## config.mk

```make
export PLATFORM = ihp-sg13g2
export DESIGN_NAME = tx_resp_queue
export DESIGN_NICKNAME = d
export VERILOG_FILES = /design/src/rtl/tx_resp_queue_pkg.sv /design/src/rtl/tx_resp_fifo_mem.sv /design/src/rtl/tx_resp_queue.sv
export SDC_FILE = /design/constraint.sdc
export NUM_CORES = 1
export LEC_CHECK = 0
export ABC_AREA = 1
export BUFFER_PORTS_ARGS = -buffer_cell sg13g2_buf_1
export CAP_MARGIN = 20
export CORE_UTILIZATION = 59
export DETAILED_ROUTE_END_ITERATION = 12
export PLACE_DENSITY = 0.88
export SLEW_MARGIN = 5
export SYNTH_ARGS = -nofsm -noshare
export SYNTH_HDL_FRONTEND = slang
export SYNTH_SLANG_ARGS = --single-unit
```

## constraint.sdc

```tcl
create_clock -name CLK -period 1.4 [get_ports CLK]
set_input_delay 0.07 -clock CLK [delete_from_list [all_inputs] [get_ports CLK]]
set_output_delay 0.07 -clock CLK [all_outputs]
set_load 0.01 [all_outputs]
```

## src/rtl/tx_resp_queue_pkg.sv

```systemverilog
// tx_resp_queue_pkg: shared drain-FSM state encoding and timeout counter width helper
package tx_resp_queue_pkg;
    typedef enum logic [1:0] {IDLE = 2'b00, SEND = 2'b01, DRAIN = 2'b10} state_t;
    function automatic int tmr_width(input int ack_timeout);
        return $clog2(ack_timeout + 1);
    endfunction
endpackage

```

## src/rtl/tx_resp_fifo_mem.sv

```systemverilog
// tx_resp_fifo_mem: circular byte buffer with a single/dual-byte write port and a head pop.
// Ports: CLK/RST; wr_data/wr_en single-byte push; wr_word/wr_word_en LSB-first two-byte push;
// rd_en pops the head; rd_data is the head entry; count/empty/full occupancy; ovf_err dropped-push pulse.
module tx_resp_fifo_mem #(
    parameter int DATA_WIDTH = 8,
    parameter int DEPTH      = 8,
    parameter int ADDR_WIDTH = 3
) (
    input  logic                    CLK,
    input  logic                    RST,
    input  logic [DATA_WIDTH-1:0]   wr_data,
    input  logic                    wr_en,
    input  logic [2*DATA_WIDTH-1:0] wr_word,
    input  logic                    wr_word_en,
    input  logic                    rd_en,
    output logic [DATA_WIDTH-1:0]   rd_data,
    output logic [ADDR_WIDTH:0]     count,
    output logic                    empty,
    output logic                    full,
    output logic                    ovf_err
);
    localparam logic [ADDR_WIDTH:0] DEPTH_C  = (ADDR_WIDTH + 1)'(DEPTH);
    localparam logic [ADDR_WIDTH:0] WORD_MAX = (ADDR_WIDTH + 1)'(DEPTH - 2);

    logic [DATA_WIDTH-1:0] mem [DEPTH];
    logic [ADDR_WIDTH-1:0] wptr, rptr, wptr_nx;
    logic                  word_ok, byte_ok, drop;
    logic [ADDR_WIDTH:0]   push_n;

    // Space is judged on the registered count, so a same-cycle pop never makes room.
    assign word_ok = wr_word_en && (count <= WORD_MAX);
    assign byte_ok = wr_en && !wr_word_en && !full;
    assign drop    = (wr_en && (wr_word_en || full)) || (wr_word_en && !word_ok);
    assign push_n  = word_ok ? (ADDR_WIDTH + 1)'(2) : byte_ok ? (ADDR_WIDTH + 1)'(1) : '0;
    assign wptr_nx = wptr + ADDR_WIDTH'(1);
    assign empty   = (count == '0);
    assign full    = (count == DEPTH_C);
    assign rd_data = mem[rptr];

    always_ff @(posedge CLK) begin
        if (word_ok) begin
            mem[wptr]    <= wr_word[DATA_WIDTH-1:0];
            mem[wptr_nx] <= wr_word[2*DATA_WIDTH-1:DATA_WIDTH];
        end else if (byte_ok) begin
            mem[wptr] <= wr_data;
        end
    end

    always_ff @(posedge CLK or posedge RST) begin
        if (RST) begin
            wptr    <= '0;
            rptr    <= '0;
            count   <= '0;
            ovf_err <= 1'b0;
        end else begin
            wptr    <= wptr + push_n[ADDR_WIDTH-1:0];
            rptr    <= rptr + ADDR_WIDTH'(rd_en);
            count   <= count + push_n - {{ADDR_WIDTH{1'b0}}, rd_en};
            ovf_err <= drop;
        end
    end
endmodule

```

## src/rtl/tx_resp_queue.sv

```systemverilog
// tx_resp_queue: response byte queue draining into UART TX through a level valid/busy handshake.
// Ports: CLK/RST; wr_data/wr_en byte push; wr_word/wr_word_en LSB-first word push;
// tx_busy_sync synchronized UART busy; tx_p_data/tx_d_vld offered byte and level valid;
// count/empty/full occupancy; ovf_err dropped-push pulse; to_err ack-timeout discard pulse.
module tx_resp_queue
    import tx_resp_queue_pkg::*;
#(
    parameter int DATA_WIDTH  = 8,
    parameter int DEPTH       = 8,
    parameter int ADDR_WIDTH  = 3,
    parameter int ACK_TIMEOUT = 1023
) (
    input  logic                    CLK,
    input  logic                    RST,
    input  logic [DATA_WIDTH-1:0]   wr_data,
    input  logic                    wr_en,
    input  logic [2*DATA_WIDTH-1:0] wr_word,
    input  logic                    wr_word_en,
    input  logic                    tx_busy_sync,
    output logic [DATA_WIDTH-1:0]   tx_p_data,
    output logic                    tx_d_vld,
    output logic [ADDR_WIDTH:0]     count,
    output logic                    empty,
    output logic                    full,
    output logic                    ovf_err,
    output logic                    to_err
);
    localparam int TW = tmr_width(ACK_TIMEOUT);

    state_t                state_q, state_d;
    logic [TW-1:0]         tmr_q, tmr_d;
    logic [DATA_WIDTH-1:0] data_d, head;
    logic                  vld_d, to_d, pop;

    tx_resp_fifo_mem #(
        .DATA_WIDTH(DATA_WIDTH),
        .DEPTH     (DEPTH),
        .ADDR_WIDTH(ADDR_WIDTH)
    ) u_mem (
        .CLK       (CLK),
        .RST       (RST),
        .wr_data   (wr_data),
        .wr_en     (wr_en),
        .wr_word   (wr_word),
        .wr_word_en(wr_word_en),
        .rd_en     (pop),
        .rd_data   (head),
        .count     (count),
        .empty     (empty),
        .full      (full),
        .ovf_err   (ovf_err)
    );

    // The head stays in the buffer while offered; it is popped only on ack or timeout.
    always_comb begin
        state_d = state_q;
        tmr_d   = tmr_q;
        data_d  = tx_p_data;
        vld_d   = tx_d_vld;
        to_d    = 1'b0;
        pop     = 1'b0;
        case (state_q)
            IDLE: if (!empty && !tx_busy_sync) begin
                data_d  = head;
                vld_d   = 1'b1;
                tmr_d   = '0;
                state_d = SEND;
            end
            SEND: if (tx_busy_sync) begin
                vld_d   = 1'b0;
                pop     = 1'b1;
                state_d = DRAIN;
            end else if (tmr_q == TW'(ACK_TIMEOUT)) begin
                vld_d   = 1'b0;
                pop     = 1'b1;
                to_d    = 1'b1;
                state_d = IDLE;
            end else begin
                tmr_d = tmr_q + TW'(1);
            end
            DRAIN: if (!tx_busy_sync) state_d = IDLE;
            default: begin
                vld_d   = 1'b0;
                state_d = IDLE;
            end
        endcase
    end

    always_ff @(posedge CLK or posedge RST) begin
        if (RST) begin
            state_q   <= IDLE;
            tmr_q     <= '0;
            tx_p_data <= '0;
            tx_d_vld  <= 1'b0;
            to_err    <= 1'b0;
        end else begin
            state_q   <= state_d;
            tmr_q     <= tmr_d;
            tx_p_data <= data_d;
            tx_d_vld  <= vld_d;
            to_err    <= to_d;
        end
    end
endmodule

```

After elaboration in Yosys (flattened, before gate mapping) --
Memories as Yosys holds them, arrays and structs flattened. A register that Yosys moved wholly into a read port is not among the register bits. Cells that the tools add are included.
Word-level totals: bits in latches 0, bits in read-only memories 0, memory bits (writable) 64, memories 1, bits of input ports 29, register bits after elaboration 25, logic and storage cells 73, output and inout bits 17
Operators by class: equality and inequality tests 9, reductions and logical operators 20, magnitude comparators 1, bitwise logic cells 2, divide/modulo/power cells 0, multiply operators 0, $add $sub $neg 6, multiplexer cells 26, shift-type cells 0
Memory list:
- u_mem.mem | depth 8, width 8, read ports 1, clocked after memory_dff 1, write ports 2, RTL line tx_resp_fifo_mem.sv:25 | logic [DATA_WIDTH-1:0] mem [DEPTH];
Operators with widths (number):
- $mux W10 | 3
- $pmux W10 S2 | 1
- $mux W1 | 14
- $add A10 B1 Y10 const B | 1
- $eq A10 B10 Y1 const B | 1
- $mux W2 | 4
- $mux W8 | 1
- $ne A2 B2 Y1 const B | 4
- $logic_and A1 B1 Y1 | 6
- $pmux W2 S3 | 1
- $reduce_and A3 Y1 | 2
- $logic_not A1 Y1 | 5
- $add A4 B4 Y4 | 1
- $eq A4 B4 Y1 const B | 1
- $le A4 B3 Y1 const B | 1
- $logic_not A4 Y1 | 1
- $mux W4 | 1
- $reduce_and A4 Y1 | 1
- $sub A4 B1 Y4 | 1
- $add A3 B1 Y3 | 1
- $add A3 B1 Y3 const B | 1
- $add A3 B3 Y3 | 1
- $ne A3 B3 Y1 const B | 1
- $pmux W1 S3 | 1
- other kinds (8) | 9

Depth between registers and ports, before layout --
depth after elaboration 7, mapped depth 15, gate-level depth less buffers 14

Modules after synthesis --
From an unflattened synthesis, not the netlist that was laid out.
Second synthesis, totals: cell total of the unflattened synthesis 687, area, all modules 10058.0 um^2
By module, submodules not included:
- tx_resp_fifo_mem | area an instance 8127.5 um^2, cells each 574, times used 1, sequential area each 3674.2 um^2
- tx_resp_queue | area an instance 1930.5 um^2, cells each 113, times used 1, sequential area each 1077.8 um^2

Worst setup path before layout --
No wires, ideal clock.
path kind register to register, start point register u_mem.count[0], end point memory u_mem.mem[3][4], path slack 0.071 ns, required time 1.274 ns, library setup time 0.126 ns, buffers on the path 2, arrival time 1.203 ns, cell stages (with the launch flop) 14, cells stage by stage dfrbpq_1 -> nor2_1 -> inv_1 -> nor3_2 -> nor3_2 -> inv_4 -> nor2_1 -> nand2_1 -> o21ai_1 -> and2_1 -> buf_8 -> buf_8 -> nand2_1 -> o21ai_1
RTL lines:
- from (decl) | RTL line tx_resp_fifo_mem.sv:17 | output logic [ADDR_WIDTH:0] count,
- from (signal assigned) | RTL line tx_resp_fifo_mem.sv:58 | count <= count + push_n - {{ADDR_WIDTH{1'b0}}, rd_en};
- to (decl) | RTL line tx_resp_fifo_mem.sv:25

==> results.json <==
{
  "crit_chain": "nor2_2 -> inv_2 -> nor3_2 -> nor3_2 -> buf_8 -> nor2_2 -> inv_2 -> o21ai_1 -> buf_1 -> a21oi_1 -> a22oi_1",
  "p_leak_nw": 346.1,
  "cts_tree": "built",
  "layout_commonest_cell": "buf_1",
  "fp-row-count": 33,
  "synthToLayoutAreaGrowth_pct": 23.11,
  "die_y_um": 164.1,
  "finClkSkew_ns": 0.01618,
  "first_iter_violations": 662,
  "post-dp-hpwl_um": 16900,
  "yosysUniqueCellTypes": 33,
  "syn_avg_cell_area_um2": 14.20,
  "critical_path.max_fanout": 6,
  "drc": 0,
  "dpl_cell_area_um2": 10780,
  "path_delay_family": "simple AND/OR/NAND/NOR gates",
  "antenna_found_initial": 0,
  "final_cell_mix": "126 x buf_1, 118 x inv_1, 99 x a21oi_1, 91 x dfrbpq_1, 75 x o21ai_1",
  "hold_slack_ns": 0.05332,
  "rsz0062_at_grt": "true",
  "pre_cts_slack_ns": -0.1010,
  "totalWireLength_um": 25990,
  "rr_worst_depth": 11,
  "htree_levels": 4,
  "peakVddDrop_uv": 16130,
  "path_clk_slew_ns": 0.04,
  "drt_pass1_iterations": 5,
  "drv_fanout": 1,
  "core_area_um2": 16050,
  "report.final.slew_viol_count": 0,
  "cts_sinks": 97,
  "setup_slack_ns": -0.06925,
  "drive_gt1_share_pct": 14.24,
  "synthesis.area_um2": 9838,
  "crit_arrival_ns": 1.68,
  "die_x_um": 164.1,
  "cts_root_buffer": "buf_4",
  "cap_violations": 0,
  "fin_tns_setup_ns": -0.9686,
  "synthCells": 693,
  "start_kind": "flip-flop",
  "port_buffers": 45,
  "synth.yosys.seq_area_share_pct": 48.31,
  "tightest_slew_ns": 0.2741,
  "finalHoldViolations": 0,
  "vias_per_cell": 6.705,
  "violations": "fanout limit, setup timing",
  "power_density_nw_per_um2": 956.2,
  "synth_warnings": 1,
  "cts.path.max_buffers": 2,
  "cp_slowest_cell": "dfrbpq_2",
  "gp_congestion": 0.5023,
  "diodes": 0,
  "critPathRequiredTime_ns": 1.61,
  "setup_viol": 39,
  "cp-end-kind": "flip-flop",
  "wl_per_cell_um": 28.46,
  "min_path_cells": 3,
  "crit_type": "reg2reg",
  "max_freq_ghz": 0.6806,
  "maxSlewHeadroom_pct": 89.07,
  "grt_max_degree": 17,
  "start_util_pct": 61.31,
  "finish.utilization_pct": 75.47,
  "grt-ovfl-total": 0,
  "nNetsFinal": 929,
  "max_stage_delay_ns": 0.21,
  "dieArea_um2": 26940,
  "fill_cells": 618,
  "tap_cells": 0,
  "min_period_over_period_pct": 104.9,
  "hold_class": "in2reg",
  "cp.depth": 11,
  "period_needed_ns": 1.469,
  "cp_num_buf_inv": 4,
  "fin_area_um2": 12110,
  "synth-seq-cells": 97,
  "grt_pass1_vias": 5239,
  "clk_latency_ns": 0.36,
  "grt_pass1_wl_um": 35110,
  "cts_made_buffers": 17,
  "status": "complete, but fails checks",
  "vias": 6122,
  "pin_count": 46,
  "antenna_left": 0,
  "track_usage_pct": 11.60
}
-- per-stage QoR --
stage | instances | total power [mW]
after floorplan | 756 | 8.031
after CTS | 866 | 10.82
final | 913 | 11.58
after global placement | 826 | 8.900
after global routing | 913 | 12.14
after detailed placement | 826 | 9.140
-- where the power goes --
part           internal (mW)  switching (mW)
sequential              5.28           0.426
combinational           1.53            2.68
clock                  0.897           0.765
-- logic make-up after synthesis --
kind of cell / Yosys count / synth area share, %
XOR/XNOR: 11 / 1.623
buffers and inverters: 165 / 11.16
AND/OR/NAND/NOR: 177 / 15.13
flip-flops: 97 / 48.31
multiplexers: 2 / 0.3689
other: 1 / 0.07379
AO/OA/AOI/OAI: 240 / 23.33
-- synth_stat cells --
cell / count / area share (%)
buf_2: 10 / 0.92
dfrbpq_1: 97 / 48
a21oi_1: 109 / 10
nand4_1: 2 / 0.22
inv_8: 1 / 0.18
buf_8: 2 / 0.48
a21o_1: 4 / 0.52
nand2_2: 9 / 1.0
inv_1: 113 / 6.3
nor2_2: 4 / 0.44
and2_1: 2 / 0.18
xnor2_1: 8 / 1.2
nor3_1: 8 / 0.74
nor2_1: 28 / 2.1
nand3_1: 31 / 2.9
xor2_1: 3 / 0.44
nand3b_1: 3 / 0.39
a221oi_1: 1 / 0.15
nand2b_1: 10 / 0.92
nor3_2: 3 / 0.50
o21ai_1: 75 / 6.9
nor2b_1: 2 / 0.18
inv_2: 8 / 0.59
tiehi: 1 / 0.074
buf_1: 24 / 1.8
nor4_1: 1 / 0.11
and3_1: 1 / 0.13
a22oi_1: 49 / 5.4
inv_4: 2 / 0.22
buf_4: 5 / 0.74
nand2_1: 73 / 5.4
a21oi_2: 2 / 0.30
mux2_1: 2 / 0.37
-- sequential cells by signal (all words and copies together), names as in the netlist --
register       count
tmr_q             10
u_mem.mem         64
u_mem.wptr         3
u_mem.count        4
u_mem.rptr         3
to_err             1
u_mem.ovf_err      1
state_q            2
tx_d_vld           1
tx_p_data          8
-- layer usage --
metal   global-route usage, %  share of wire [%]  vias up  wire length [um]
Metal1                      -                  -     2736                 -
Metal2                  29.82                 45     2735             11620
Metal3                  16.63                 38      603              9854
Metal4                  1.565                 16       48              4163
Metal5                      0                1.3        -               349
-- path summary, 6_finish.rpt --
path	from	end	slack, ns
max	u_mem.count[1]	u_mem.mem[4][0]	-0.07
min	wr_word[11]	u_mem.mem[6][3]	0.05
max reg2reg	u_mem.count[1]	u_mem.mem[4][0]	-0.07
min reg2reg	tx_p_data[4]	tx_p_data[4]	0.30
max in group asynchronous	RST	u_mem.wptr[2]	1.02
min in group asynchronous	RST	state_q[0]	0.06
-- what timing repair did --
action / CTS / global route
hold buffers: 4 / 0
gates resized for setup: 8 / 78
pin swaps: 3 / 22
setup buffers: 4 / 50
endpoints found under the hold margin: 3 / 0
setup endpoints to repair: 35 / 81
-- tightest hold or removal path, cell delays in order --
cell,delay [ns]
buf_1,0.15
a21oi_1,0.10
a22oi_1,0.05
-- cell type report --
cell class | count | area (um2) | share of cell area (%)
sequential | 97 | 4763 | 39.33
multi-input combinational | 430 | 4122 | 34.04
timing repair buffer | 166 | 1550 | 12.79
inverter | 124 | 738.5 | 6.097
tie | 64 | 464.5 | 3.835
clock buffer | 17 | 391.9 | 3.236
clock inverter | 15 | 81.65 | 0.6742
No activity file was read; power rests on OpenSTA's default activity.
